## config.mk

```make
export PLATFORM = ihp-sg13g2
export DESIGN_NAME = sa_tile_sequencer
export DESIGN_NICKNAME = d
export VERILOG_FILES = /design/src/rtl/sa_pkg.sv /design/src/rtl/sa_skew_lane.sv /design/src/rtl/sa_tile_sequencer.sv
export SDC_FILE = /design/constraint.sdc
export NUM_CORES = 1
export LEC_CHECK = 0
export BUFFER_PORTS_ARGS = -buffer_cell sg13g2_buf_1
export CAP_MARGIN = 20
export CORE_ASPECT_RATIO = 1.2
export CORE_MARGIN = 20
export CORE_UTILIZATION = 65
export DETAILED_ROUTE_END_ITERATION = 16
export MAX_ROUTING_LAYER = Metal4
export PLACE_DENSITY = 0.89
export REMOVE_ABC_BUFFERS = 1
export SKIP_CTS_REPAIR_TIMING = 1
export SYNTH_ARGS = -nofsm -noshare
export SYNTH_HDL_FRONTEND = slang
export SYNTH_SLANG_ARGS = --single-unit
```

## constraint.sdc

```tcl
create_clock -name clk -period 4.26 [get_ports clk]
set_input_delay 0.426 -clock clk [delete_from_list [all_inputs] [get_ports clk]]
set_output_delay 0.426 -clock clk [all_outputs]
set_load 0.005 [all_outputs]
```

## src/rtl/sa_pkg.sv

```systemverilog
// Shared types and helpers for the systolic-array tile sequencer.
// Holds the FSM state encoding, the drain-length helper and the lane-slice helper.
package sa_pkg;

    typedef enum logic [2:0] {
        IDLE,
        FEED,
        DRAIN,
        WRITE,
        DONE
    } state_t;

    // Drain covers last-operand propagation across the array plus the SRAM lag.
    function automatic int drain_cyc(input int n);
        return 2 * n - 1;
    endfunction

    // Low bit of lane `lane` inside a packed bus of `w`-bit lanes.
    function automatic int lane_lo(input int lane, input int w);
        return lane * w;
    endfunction

endpackage

```

## src/rtl/sa_skew_lane.sv

```systemverilog
// One skewed operand lane: window test, address adder and valid delay.
// The valid follows the address by one cycle to line up with SRAM read data.
module sa_skew_lane #(
    parameter int LANE   = 0,
    parameter int ADDR_W = 11,
    parameter int K_W    = 11,
    parameter int CNT_W  = 14
) (
    input  logic              clk,
    input  logic              rst_n,
    input  logic              feed,
    input  logic [CNT_W-1:0]  t,
    input  logic [K_W-1:0]    k,
    input  logic [ADDR_W-1:0] base,
    output logic [ADDR_W-1:0] addr,
    output logic              vld
);

    logic [CNT_W-1:0] off;
    logic             win;
    logic             win_q;

    // Lane is inside its window when 0 <= t-LANE < K during FEED.
    always_comb begin
        off = t - CNT_W'(LANE);
        win = feed && (t >= CNT_W'(LANE)) && (off < CNT_W'(k));
    end

    // Address updates only inside the window, else holds; valid lags by one.
    always_ff @(posedge clk) begin
        if (!rst_n) begin
            addr  <= '0;
            win_q <= 1'b0;
            vld   <= 1'b0;
        end else begin
            if (win) begin
                addr <= base + ADDR_W'(off);
            end
            win_q <= win;
            vld   <= win_q;
        end
    end

endmodule

```

## src/rtl/sa_tile_sequencer.sv

```systemverilog
// NxN systolic-array tile sequencer: skewed A/B feed, drain, row-wise C write.
// FSM, feed/drain counter, row counter and latched tile config live here.
module sa_tile_sequencer
    import sa_pkg::*;
#(
    parameter int N      = 4,
    parameter int DATA_W = 8,
    parameter int ADDR_W = 11,
    parameter int K_W    = 11
) (
    input  logic                   clk,
    input  logic                   rst_n,
    input  logic                   start,
    input  logic [K_W-1:0]         k_len,
    input  logic [ADDR_W-1:0]      a_base,
    input  logic [ADDR_W-1:0]      b_base,
    input  logic [ADDR_W-1:0]      c_base,
    output logic [N*ADDR_W-1:0]    addrA,
    output logic [N*ADDR_W-1:0]    addrB,
    output logic [N-1:0]           a_vld,
    output logic [N-1:0]           b_vld,
    output logic                   pe_clear,
    output logic [$clog2(N)-1:0]   row_sel,
    output logic [N*ADDR_W-1:0]    addrC,
    output logic [N-1:0]           wenC,
    output logic                   busy,
    output logic                   finish
);

    localparam int RS_W      = $clog2(N);
    localparam int CNT_W     = K_W + RS_W + 1;
    localparam int DRAIN_CYC = drain_cyc(N);

    state_t            state, state_nxt;
    logic [CNT_W-1:0]  t, t_nxt;
    logic [RS_W-1:0]   r, r_nxt;
    logic [K_W-1:0]    k_q;
    logic [ADDR_W-1:0] a_q, b_q, c_q;
    logic [CNT_W-1:0]  feed_last;
    logic              feed;

    assign feed      = (state == FEED);
    assign feed_last = CNT_W'(k_q) + CNT_W'(N) - CNT_W'(2);

    // State, counters and the tile config captured on start acceptance.
    always_ff @(posedge clk) begin
        if (!rst_n) begin
            state <= IDLE;
            t     <= '0;
            r     <= '0;
            k_q   <= '0;
            a_q   <= '0;
            b_q   <= '0;
            c_q   <= '0;
        end else begin
            state <= state_nxt;
            t     <= t_nxt;
            r     <= r_nxt;
            if (state == IDLE && start) begin
                k_q <= k_len;
                a_q <= a_base;
                b_q <= b_base;
                c_q <= c_base;
            end
        end
    end

    // Next-state and counter sequencing through the tile phases.
    always_comb begin
        state_nxt = state;
        t_nxt     = t;
        r_nxt     = r;
        unique case (state)
            IDLE: begin
                if (start) begin
                    t_nxt     = '0;
                    r_nxt     = '0;
                    state_nxt = (k_len == '0) ? DONE : FEED;
                end
            end
            FEED: begin
                if (t == feed_last) begin
                    state_nxt = DRAIN;
                    t_nxt     = '0;
                end else begin
                    t_nxt = t + 1'b1;
                end
            end
            DRAIN: begin
                if (t == CNT_W'(DRAIN_CYC - 1)) begin
                    state_nxt = WRITE;
                    r_nxt     = '0;
                end else begin
                    t_nxt = t + 1'b1;
                end
            end
            WRITE: begin
                if (r == RS_W'(N - 1)) begin
                    state_nxt = DONE;
                end else begin
                    r_nxt = r + 1'b1;
                end
            end
            DONE:    state_nxt = IDLE;
            default: state_nxt = IDLE;
        endcase
    end

    // Registered control outputs decoded from the current phase.
    always_ff @(posedge clk) begin
        if (!rst_n) begin
            pe_clear <= 1'b0;
            busy     <= 1'b0;
            finish   <= 1'b0;
            wenC     <= '1;
            row_sel  <= '0;
            addrC    <= '0;
        end else begin
            pe_clear <= (feed && t == '0) ||
                        (state == DONE && k_q == '0);
            busy     <= state inside {FEED, DRAIN, WRITE};
            finish   <= (state == DONE);
            wenC     <= (state == WRITE) ? '0 : '1;
            if (state == WRITE) begin
                row_sel <= r;
                addrC   <= {N{c_q + ADDR_W'(r)}};
            end
        end
    end

    for (genvar gi = 0; gi < N; gi++) begin : g_lane
        sa_skew_lane #(
            .LANE  (gi),
            .ADDR_W(ADDR_W),
            .K_W   (K_W),
            .CNT_W (CNT_W)
        ) u_a (
            .clk  (clk),
            .rst_n(rst_n),
            .feed (feed),
            .t    (t),
            .k    (k_q),
            .base (a_q),
            .addr (addrA[lane_lo(gi, ADDR_W) +: ADDR_W]),
            .vld  (a_vld[gi])
        );

        sa_skew_lane #(
            .LANE  (gi),
            .ADDR_W(ADDR_W),
            .K_W   (K_W),
            .CNT_W (CNT_W)
        ) u_b (
            .clk  (clk),
            .rst_n(rst_n),
            .feed (feed),
            .t    (t),
            .k    (k_q),
            .base (b_q),
            .addr (addrB[lane_lo(gi, ADDR_W) +: ADDR_W]),
            .vld  (b_vld[gi])
        );
    end

endmodule
```

==> results of run 1 <==
==> sequential cells by signal, summed over array words and instances, names as in the netlist, 3 cells and up <==
signal	flops
a_q	11
b_q	11
t	14
k_q	11
c_q	11
g_lane.u_b.addr	44
addrC	11
g_lane.u_a.addr	44
state	3
==> Yosys cell counts, drive strengths merged (60+ instances only) <==
library cell	instances
a21oi	155
and2	82
buf	257
dfrbpq	176
mux2	60
nand2	175
nand2b	64
nand3	60
nor2	191
nor3	63
o21ai	109
xnor2	149
==> power groups by stage <==
stage / clock (mW) / sequential [mW] / combinational (mW)
finish: 1.70 / 2.38 / 1.18
global route: 1.78 / 2.38 / 1.28
CTS: 1.70 / 2.38 / 1.15
detailed placement: 0 / 2.40 / 1.13
global placement: 0 / 2.39 / 1.10
floorplan: 0 / 2.41 / 0.805
==> logic make-up (layout without fill, tap and decap cells) <==
kind of cell	Yosys count	after routing
XOR/XNOR	180	180
multiplexers	60	60
AND/OR/NAND/NOR	765	765
buffers and inverters	307	465
other	1	176
AO/OA/AOI/OAI	343	343
flip-flops	176	176
==> worst max-delay path, cell delays in order, from the launching register on <==
cell and delay [ps]:
dfrbpq_1 210, buf_1 150, a21oi_1 290, a21oi_1 270
o21ai_1 190, nand2_1 140, o21ai_1 120, and3_1 160
nand3_1 90, a221oi_1 190, o21ai_1 270, nand2_1 180
buf_1 240, buf_1 220, mux2_1 200, and2_1 80
==> placed cells by master (no fill, tap or decap), drive strengths merged <==
cell / count
a21o: 19
a21oi: 155
a221oi: 33
a22oi: 27
and2: 82
and3: 15
and4: 5
buf: 399
dfrbpq: 176
inv: 66
mux2: 60
nand2: 175
nand2b: 64
nand3: 60
nand3b: 8
nand4: 16
nor2: 191
nor2b: 32
nor3: 63
nor4: 23
o21ai: 109
or2: 21
or3: 5
or4: 5
tiehi: 176
xnor2: 149
xor2: 31
==> worst max path at each step <==
| stage | to | cells after the start | slack [ps] |
|---|---|---|---|
| 6_report | g_lane[3].u_b.addr[0] | 15 | 1160 |
| 5_1_grt | g_lane[3].u_b.addr[0] | 15 | 980 |
| 4_1_cts | g_lane[3].u_b.addr[0] | 15 | 1260 |
| 3_5_place_dp | g_lane[3].u_a.addr[1] | 15 | 1270 |
| 3_3_place_gp | g_lane[2].u_b.addr[10] | 14 | 1460 |
| 2_1_floorplan | g_lane[1].u_a.addr[9] | 12 | 830 |
==> per-layer routing <==
metal | part of all wire | wire, um | GRT usage
Metal2 | 0.49 | 27900 | 0.341
Metal3 | 0.43 | 24900 | 0.204
Metal4 | 0.082 | 4690 | 0.0125
Metal5 | 0 | 0 | -
==> layout make-up <==
type | instances | area [um^2]
sequential | 176 | 8620
clock inverter | 16 | 87.1
fill | 1727 | 9700
timing repair buffer | 350 | 2550
inverter | 50 | 272
multi-input combinational | 1348 | 13800
tie | 176 | 1280
clock buffer | 49 | 1500
==> through the flow <==
| stage | utilization | worst slack, ps | cells |
|---|---|---|---|
| detailed placement | 0.701 | 1270 | 2100 |
| floorplan | - | 832 | 1750 |
| global placement | 0.701 | 1460 | 2100 |
| CTS | 0.743 | 1260 | 2165 |
| finish | 0.743 | 1160 | 2165 |
| global route | 0.743 | 977 | 2165 |
==> out/metrics.csv, run 1 <==
stage,metric,value,unit
outcome,outcome,"complete, but fails checks",
outcome,violations,fanout limit,
worst_setup_path,startpoint_type,register,
final_layout,insertedDiodeCount,0,
synthesis,ys_seq_area_frac,0.346,
timing,worst_pin_slew,692,ps
power,power,5.25,mW
worst_setup_path,regToRegSetupSlack,1160,ps
floorplanning,start_util,0.660,
floorplanning,die_w,219,um
timing,period_share,0.727,
detailed_routing,wl,57.4,mm
floorplanning,core_area,37800,um^2
power,combPwrFrac,0.224,
power,switchingPower,1.34,mW
synthesis,synth_xor_xnor_area_share,0.105,
global_route,first_global_vias,13031,
global_route,grt_max_degree,17,
synthesis,synthSimpleGateAreaFrac,0.268,
worst_setup_path,path_max_fanout,8,
placement,place_congestion,0.731,
hold_path,min_path_type,reg -> reg,
hold_path,whs_endpoint,g_lane[0].u_b.vld,
synthesis,syn-instance-count,1832,
final_layout,layout-drive-gt1-share,0.0393,
synthesis,synth_top_area_share,0.346,
detailed_routing,drc,0,
timing,drv_slew,0,
power,pwr-share-seq,0.453,
clocking,cts_tree,done,
floorplanning,num_rows,56,
placement,dp_hpwl,45.5,mm
global_route,grt_pass1_wl,89.1,mm
synthesis,yosysTopAreaCell,dfrbpq_1,
synthesis,ys_ff_latch,176,
synthesis,synthFlopType,dfrbpq_1,
floorplanning,dieArea,55700,um^2
clocking,path_clk_slew,30,ps
worst_setup_path,cp-end-kind,register,
worst_setup_path,r2r-end,g_lane[3].u_b.addr[0],
clocking,cts_inserted_buffers,49,
power,p_per_area,187,nW/um^2
power,clkPwrFrac,0.323,
timing,fin_hold_ws,261,ps
detailed_routing,vias,13630,
detailed_routing,drtAntennaViolNets,0,
timing,setup_viol,0,
detailed_routing,viasPerCell,6.30,
synthesis,synth_comb_area_leader,simple AND/OR/NAND/NOR gates,
clocking,worstSkewPairLatency,390,ps
synthesis,synthMuxAreaShare,0.0437,
hold_path,hp-start,g_lane[0].u_b.win_q,
job,maxCapViolations,0,
detailed_routing,first_pass_iters,5,
clocking,clock_path_buffers,3,
synthesis,synthesis.area,24900,um^2
worst_setup_path,crit_path_start,t[1],
synthesis,yosys_warnings,1,
global_route,antenna_found_initial,0,
worst_setup_path,worstPathArrival,3360,ps
timing,slew_headroom,0.724,
placement,port_buffers,195,
detailed_routing,wl_per_cell,26.5,um
timing,fin_crit,3100,ps
power,switching_share,0.254,
worst_setup_path,critPathKind,reg -> reg,
power,p_int,3.91,mW
floorplanning,io-pin-count,196,
clocking,cts-htree-levels,5,
global_route,grt.total_usage,0.188,
clocking,cts_root_buf,buf_8,
synthesis,avgSynthCellArea,13.6,um^2
synthesis,synthDistinctLibCells,38,
worst_setup_path,critPathRequiredTime,4520,ps
timing,clock.fmax,323,MHz
global_route,grt-ovfl-total,0,
placement,placed_area,26500,um^2
floorplanning,n_tap_cell,0,
power,p_leak,766,nW
timing,rsz0062_at_grt,no,
synthesis,synth_area_leaders,"dfrbpq_1, xnor2_1, buf_1, a21oi_1, nor2_1",
hold_path,whs_path_depth,1,
timing,fanout_violations,1,
final_layout,nets,2198,
clocking,cts_sinks,176,
final_layout,area_delta_synth_final,12.7,%
detailed_routing,first_iter_violations,1127,
worst_setup_path,r2r_start,t[1],
timing,tns,0,ps
timing,finalHoldViolations,0,
synthesis,synth_compound_area_frac,0.137,
final_layout,final_area,28100,um^2
power,ir_worst_vdd,0.00753,V
floorplanning,die_h,255,um
worst_setup_path,reg2reg_depth,15,
timing,final.setup_skew,27.4,ps
(Power assumes the default switching activity.)
==> run 2: changes to the inputs <==
ABC_AREA = 1   (was not set)
CORE_UTILIZATION = 53   (was 65)
PLACE_DENSITY = 0.79   (was 0.89)
clock period = 2.8 ns   (was 4.26 ns; I/O delays follow)
==> run 2 against run 1 <==
The flow still finishes with violations (fanout limit). Sequential cell count unchanged. Worst hold slack got worse by 170 ps. Global-route usage decreased by 3.6 points. Synthesized cell count decreased by 10%. Clock power increased by 52%. Combinational power increased to 3.9 times the previous value. Utilization decreased by 11 points. Sequential share of layout area increased by 3.7 points.
==> out/metrics.csv, run 2 <==
stage,metric,value,unit
timing,fin_hold_ws,91.4,ps
synthesis,synthDistinctLibCells,35,
synthesis,synthFlopType,dfrbpq_1,
detailed_routing,viasPerCell,5.66,
power,switching_share,0.359,
clocking,cts_sinks,176,
floorplanning,dieArea,58200,um^2
timing,drv_slew,0,
placement,placed_area,23500,um^2
floorplanning,n_tap_cell,0,
placement,place_congestion,0.732,
worst_setup_path,cp-end-kind,register,
worst_setup_path,reg2reg_depth,13,
final_layout,final_cell_mix,"buf_1, nand2_1, a21oi_1, inv_1, nor2_1",
worst_setup_path,r2r_start,t[4],
clocking,clock_path_buffers,3,
placement,numPlacedInstances,1966,
synthesis,yosys_warnings,1,
timing,worst_pin_slew,494,ps
global_route,antenna_found_initial,0,
clocking,cts_root_buf,buf_8,
detailed_routing,first_iter_violations,710,
global_route,grt_max_degree,17,
global_route,grt-ovfl-total,0,
outcome,violations,fanout limit,
floorplanning,die_w,224,um
global_route,grt_pass1_wl,75.2,mm
detailed_routing,drtAntennaViolNets,0,
detailed_routing,drc,0,
final_layout,nets,2064,
placement,place_ws,478,ps
timing,fin_crit,2380,ps
synthesis,synth_common_cells,"nand2_1, a21oi_1, nor2_1",
synthesis,ys_seq_area_frac,0.402,
outcome,outcome,"complete, but fails checks",
hold_path,hp-start,c_base[7],
detailed_routing,wl_per_cell,23.9,um
timing,final.setup_skew,23.8,ps
final_layout,insertedDiodeCount,0,
floorplanning,die_h,260,um
timing,fanout_violations,1,
detailed_routing,wl,48.5,mm
timing,finalHoldViolations,0,
placement,port_buffers,195,
worst_setup_path,path_max_fanout,8,
floorplanning,start_util,0.543,
global_route,grt.total_usage,0.152,
power,ir_worst_vdd,0.0324,V
clocking,path_clk_slew,30,ps
synthesis,synth_top_area_share,0.402,
clocking,worstSkewPairLatency,390,ps
worst_setup_path,worstPathArrival,2630,ps
synthesis,synth_most_common_cell,nand2_1,
timing,setup_viol,0,
timing,tns,0,ps
synthesis,syn-instance-count,1646,
global_route,first_global_vias,11307,
synthesis,avgSynthCellArea,13.0,um^2
final_layout,mostFrequentLayoutCell,buf_1,
detailed_routing,first_pass_iters,5,
timing,slew_headroom,0.803,
timing,period_share,0.850,
synthesis,synthesis.area,21400,um^2
hold_path,whs_path_depth,3,
final_layout,reg_top3,"g_lane.u_a.addr x44, g_lane.u_b.addr x44, t x14",
power,p_per_area,463,nW/um^2
worst_setup_path,r2r-end,g_lane[1].u_a.addr[4],
job,maxCapViolations,0,
worst_setup_path,critPathKind,reg -> reg,
hold_path,whs_endpoint,c_q[7],
placement,dp_hpwl,39.7,mm
floorplanning,core_area,39500,um^2
final_layout,layout-drive-gt1-share,0.0670,
worst_setup_path,crit_path_start,t[4],
power,combPwrFrac,0.393,
detailed_routing,vias,11502,
synthesis,synth_area_leaders,"dfrbpq_1, nand2_1, a21oi_1, o21ai_1, nor2_1",
synthesis,ys_ff_latch,176,
final_layout,final_area,25100,um^2
timing,clock.fmax,420,MHz
hold_path,min_path_type,in -> reg,
worst_setup_path,critPathRequiredTime,3050,ps
power,clkPwrFrac,0.223,
floorplanning,io-pin-count,196,
power,p_int,7.44,mW
floorplanning,num_rows,57,
clocking,cts_inserted_buffers,49,
timing,fin_ws,421,ps
final_layout,area_delta_synth_final,17.1,%
final_layout,instances_no_fill,2031,
clocking,cts-htree-levels,5,
worst_setup_path,regToRegSetupSlack,420,ps
timing,rsz0062_at_grt,no,
synthesis,yosysTopAreaCell,dfrbpq_1,
power,p_leak,1020,nW
clocking,cts_tree,done,
worst_setup_path,startpoint_type,register,
power,switchingPower,4.17,mW
power,pwr-share-seq,0.384,
-- run 2: cell types whose count changed after synthesis, moves of 39 or more --
cell and delta:
and2_1 -79, buf_1 -100, inv_1 +119, mux2_1 -60, xnor2_1 -75, nand2_1 +96, o21ai_1 +39, a21oi_1 +45
-- run 2: area by class of cell --
| cell class | count | area [um^2] |
|---|---|---|
| Clock inverter | 16 | 87.1 |
| Multi-Input combinational cell | 1155 | 10600 |
| Timing Repair Buffer | 278 | 2030 |
| Fill cell | 2138 | 14400 |
| Inverter | 181 | 1030 |
| Sequential cell | 176 | 8620 |
| Clock buffer | 49 | 1500 |
| Tie cell | 176 | 1280 |
-- run 2: routing by layer --
metal	GRT usage	wire length, um	vias to the layer above
Metal4	0.00135	2400	0
Metal1	-	-	5961
Metal2	0.277	24700	5145
Metal5	-	0	-
Metal3	0.171	21400	396
-- run 2: kinds of logic after synthesis --
| family | Yosys count | share of synthesized area |
|---|---|---|
| flip-flops | 176 | 0.402 |
| XOR/XNOR | 105 | 0.0711 |
| other | 1 | 0.000339 |
| AND/OR/NAND/NOR | 661 | 0.250 |
| buffers and inverters | 314 | 0.105 |
| AO/OA/AOI/OAI | 389 | 0.171 |
-- run 2: how the worst max path moves through the flow --
stage                                  endpoint
final                     g_lane[1].u_a.addr[4]
after global placement    g_lane[2].u_b.addr[0]
after detailed placement  g_lane[1].u_a.addr[4]
after floorplan                          a_q[0]
after global routing      g_lane[1].u_a.addr[4]
after CTS                 g_lane[1].u_a.addr[4]
-- run 2: worst max-delay path: stages (launching register included) --
cell	delay, ps
dfrbpq_1	240
nor3_2	140
nand2_2	110
nor2_1	70
nand3_1	310
nor2_2	240
xnor2_1	150
nor2_1	70
nor4_1	160
nand2_2	230
buf_2	190
buf_1	160
o21ai_1	120
a21oi_1	60
-- run 2: per-stage QoR --
step           utilization  power (mW)
6_report             0.635        11.6
5_1_grt              0.635        12.3
4_1_cts              0.635        11.6
3_5_place_dp         0.595        8.98
3_3_place_gp         0.595        8.87
2_1_floorplan            -        7.63
-- run 2: power groups by stage --
stage,Combinational (mW),Clock [mW],Sequential [mW]
global placement,4.40,0,4.46
floorplan,3.25,0,4.38
detailed placement,4.50,0,4.48
CTS,4.53,2.61,4.46
finish,4.56,2.59,4.46
global route,5.10,2.73,4.51
==> run 3: changes to the inputs <==
clock period = 2.15 ns   (was 2.8 ns; I/O delays follow)
==> run 3 against run 2 <==
The flow still finishes with violations (fanout limit). Critical path depth rose by 2. Register-to-register slack got worse by 260 ps. Count of clock-buffer cells in the layout is the same. Sequential share of layout area down 0.57 points. Routed wire length fell by 0.32%. Final cell count is 1.7% higher. Clock power up 30%. Die area stayed put.
==> out/metrics.csv, run 3 (synthesis gave the netlist of run 2 again) <==
stage,metric,value,unit
detailed_routing,wl,48.3,mm
worst_setup_path,worstPathArrival,2250,ps
placement,port_buffers,195,
worst_setup_path,reg2reg_depth,15,
timing,worst_pin_slew,454,ps
floorplanning,dieArea,58200,um^2
power,switching_share,0.358,
placement,numPlacedInstances,1993,
final_layout,nets,2098,
detailed_routing,wl_per_cell,23.4,um
final_layout,layout-drive-gt1-share,0.0775,
timing,period_share,0.925,
floorplanning,start_util,0.543,
power,p_leak,990,nW
floorplanning,num_rows,57,
placement,place_congestion,0.734,
outcome,outcome,"complete, but fails checks",
hold_path,hp-start,c_base[6],
final_layout,insertedDiodeCount,0,
detailed_routing,vias,11682,
worst_setup_path,critPathMaxStageDelay,240,ps
power,power,15.3,mW
power,switchingPower,5.46,mW
clocking,cts_root_buf,buf_8,
detailed_routing,first_iter_violations,728,
timing,clock.fmax,503,MHz
worst_setup_path,critPathRequiredTime,2410,ps
detailed_routing,drt-metal2-wl,24.6,mm
timing,tns,0,ps
timing,drv_slew,0,
outcome,violations,fanout limit,
worst_setup_path,path_delay_family,simple AND/OR/NAND/NOR gates,
global_route,grt_pass1_wl,75.5,mm
global_route,grt.total_usage,0.152,
floorplanning,die_h,260,um
placement,place_ws,93.8,ps
timing,finalHoldViolations,0,
detailed_routing,first_pass_iters,5,
hold_path,whs_endpoint,c_q[6],
worst_setup_path,path_max_fanout,7,
worst_setup_path,r2r-end,g_lane[1].u_a.addr[10],
clocking,clock_path_buffers,3,
timing,rsz0062_at_grt,yes,
final_layout,mostFrequentLayoutCell,buf_1,
clocking,path_clk_slew,30,ps
floorplanning,die_w,224,um
detailed_routing,drtAntennaViolNets,0,
floorplanning,core_area,39500,um^2
final_layout,fin_util,0.646,
worst_setup_path,r2r_start,t[2],
timing,fanout_violations,1,
clocking,cts_tree,done,
final_layout,reg_top3,"g_lane.u_a.addr x44, g_lane.u_b.addr x44, t x14",
timing,final.setup_skew,14.0,ps
power,ir_worst_vdd,0.0165,V
power,p_int,9.79,mW
worst_setup_path,cp_slowest_cell,dfrbpq_2,
timing,fin_ws,162,ps
worst_setup_path,worstPathCellList,"inv_8, buf_1, nand3_1, xnor2_1, nor2_2, nor2_1, nand3_1, nand2_1, nand3_1, nand2_1, nand3_1, nand2_1, nand2_1, xnor2_1, a21oi_1",
global_route,antenna_found_initial,0,
clocking,worstSkewPairLatency,380,ps
global_route,first_global_vias,11410,
detailed_routing,viasPerCell,5.66,
detailed_routing,drc,0,
job,maxCapViolations,0,
final_layout,final_cell_mix,"buf_1, nand2_1, a21oi_1, inv_1, nor2_1",
clocking,cts-htree-levels,5,
detailed_routing,metal4_length,2.46,mm
worst_setup_path,crit_cells,15,
placement,dp_hpwl,39.5,mm
power,pwr-share-seq,0.380,
worst_setup_path,worst-path-buf-inv,2,
worst_setup_path,regToRegSetupSlack,160,ps
placement,placed_area,23800,um^2
clocking,cts_sinks,176,
power,p_per_area,597,nW/um^2
timing,fin_hold_ws,41.7,ps
floorplanning,io-pin-count,196,
floorplanning,n_tap_cell,0,
clocking,cts_inserted_buffers,49,
global_route,grt-ovfl-total,0,
timing,slew_headroom,0.819,
worst_setup_path,startpoint_type,register,
power,clkPwrFrac,0.220,
detailed_routing,dr_wl_metal3,21.2,mm
global_route,grt_max_degree,17,
power,combPwrFrac,0.400,
worst_setup_path,cp-end-kind,register,
final_layout,final_area,25500,um^2
timing,fin_crit,1990,ps
timing,setup_viol,0,
hold_path,whs_path_depth,3,
final_layout,instances_no_fill,2065,
final_layout,area_delta_synth_final,19.1,%
worst_setup_path,critPathKind,reg -> reg,
hold_path,min_path_type,in -> reg,
==> run 3: worst max path at each step <==
stage / from / endpoint / slack [ps]
after floorplan: t[0] / a_q[0] / -400
after global placement: t[5] / g_lane[1].u_b.addr[0] / 130
after detailed placement: t[1] / g_lane[0].u_a.addr[10] / 90
after CTS: t[1] / g_lane[0].u_a.addr[10] / 80
after global routing: t[8] / t[9] / -30
final: t[2] / g_lane[1].u_a.addr[10] / 160
==> run 3: tightest hold or removal path, delay by kind of cell <==
kind / cells / cell delay [ps]
compound gates: 2 / 110
buf+inv: 1 / 50
==> run 3: per-layer routing <==
| layer | track usage | up-vias | share of wire |
|---|---|---|---|
| Metal2 | 0.279 | 5215 | 0.51 |
| Metal4 | 0.00142 | 0 | 0.051 |
| Metal5 | - | - | 0 |
| Metal3 | 0.170 | 426 | 0.44 |
| Metal1 | - | 6041 | - |
==> run 3: final cells by class <==
cell class | count | area [um^2]
flip-flops and latches | 176 | 8630
clock inverters | 16 | 87.1
inverters | 181 | 1030
multi-input cells | 1155 | 10600
tie cells | 176 | 1280
clock buffers | 49 | 1500
fillers | 2135 | 14000
repair buffers | 312 | 2440
==> run 3: power by group through the flow <==
stage / Sequential, mW / Clock (mW) / Combinational, mW
after detailed placement: 5.83 / 0 / 5.96
after global placement: 5.81 / 0 / 5.86
after floorplan: 5.71 / 0 / 4.23
after global routing: 5.87 / 3.54 / 6.78
final: 5.80 / 3.36 / 6.09
after CTS: 5.79 / 3.39 / 6.00
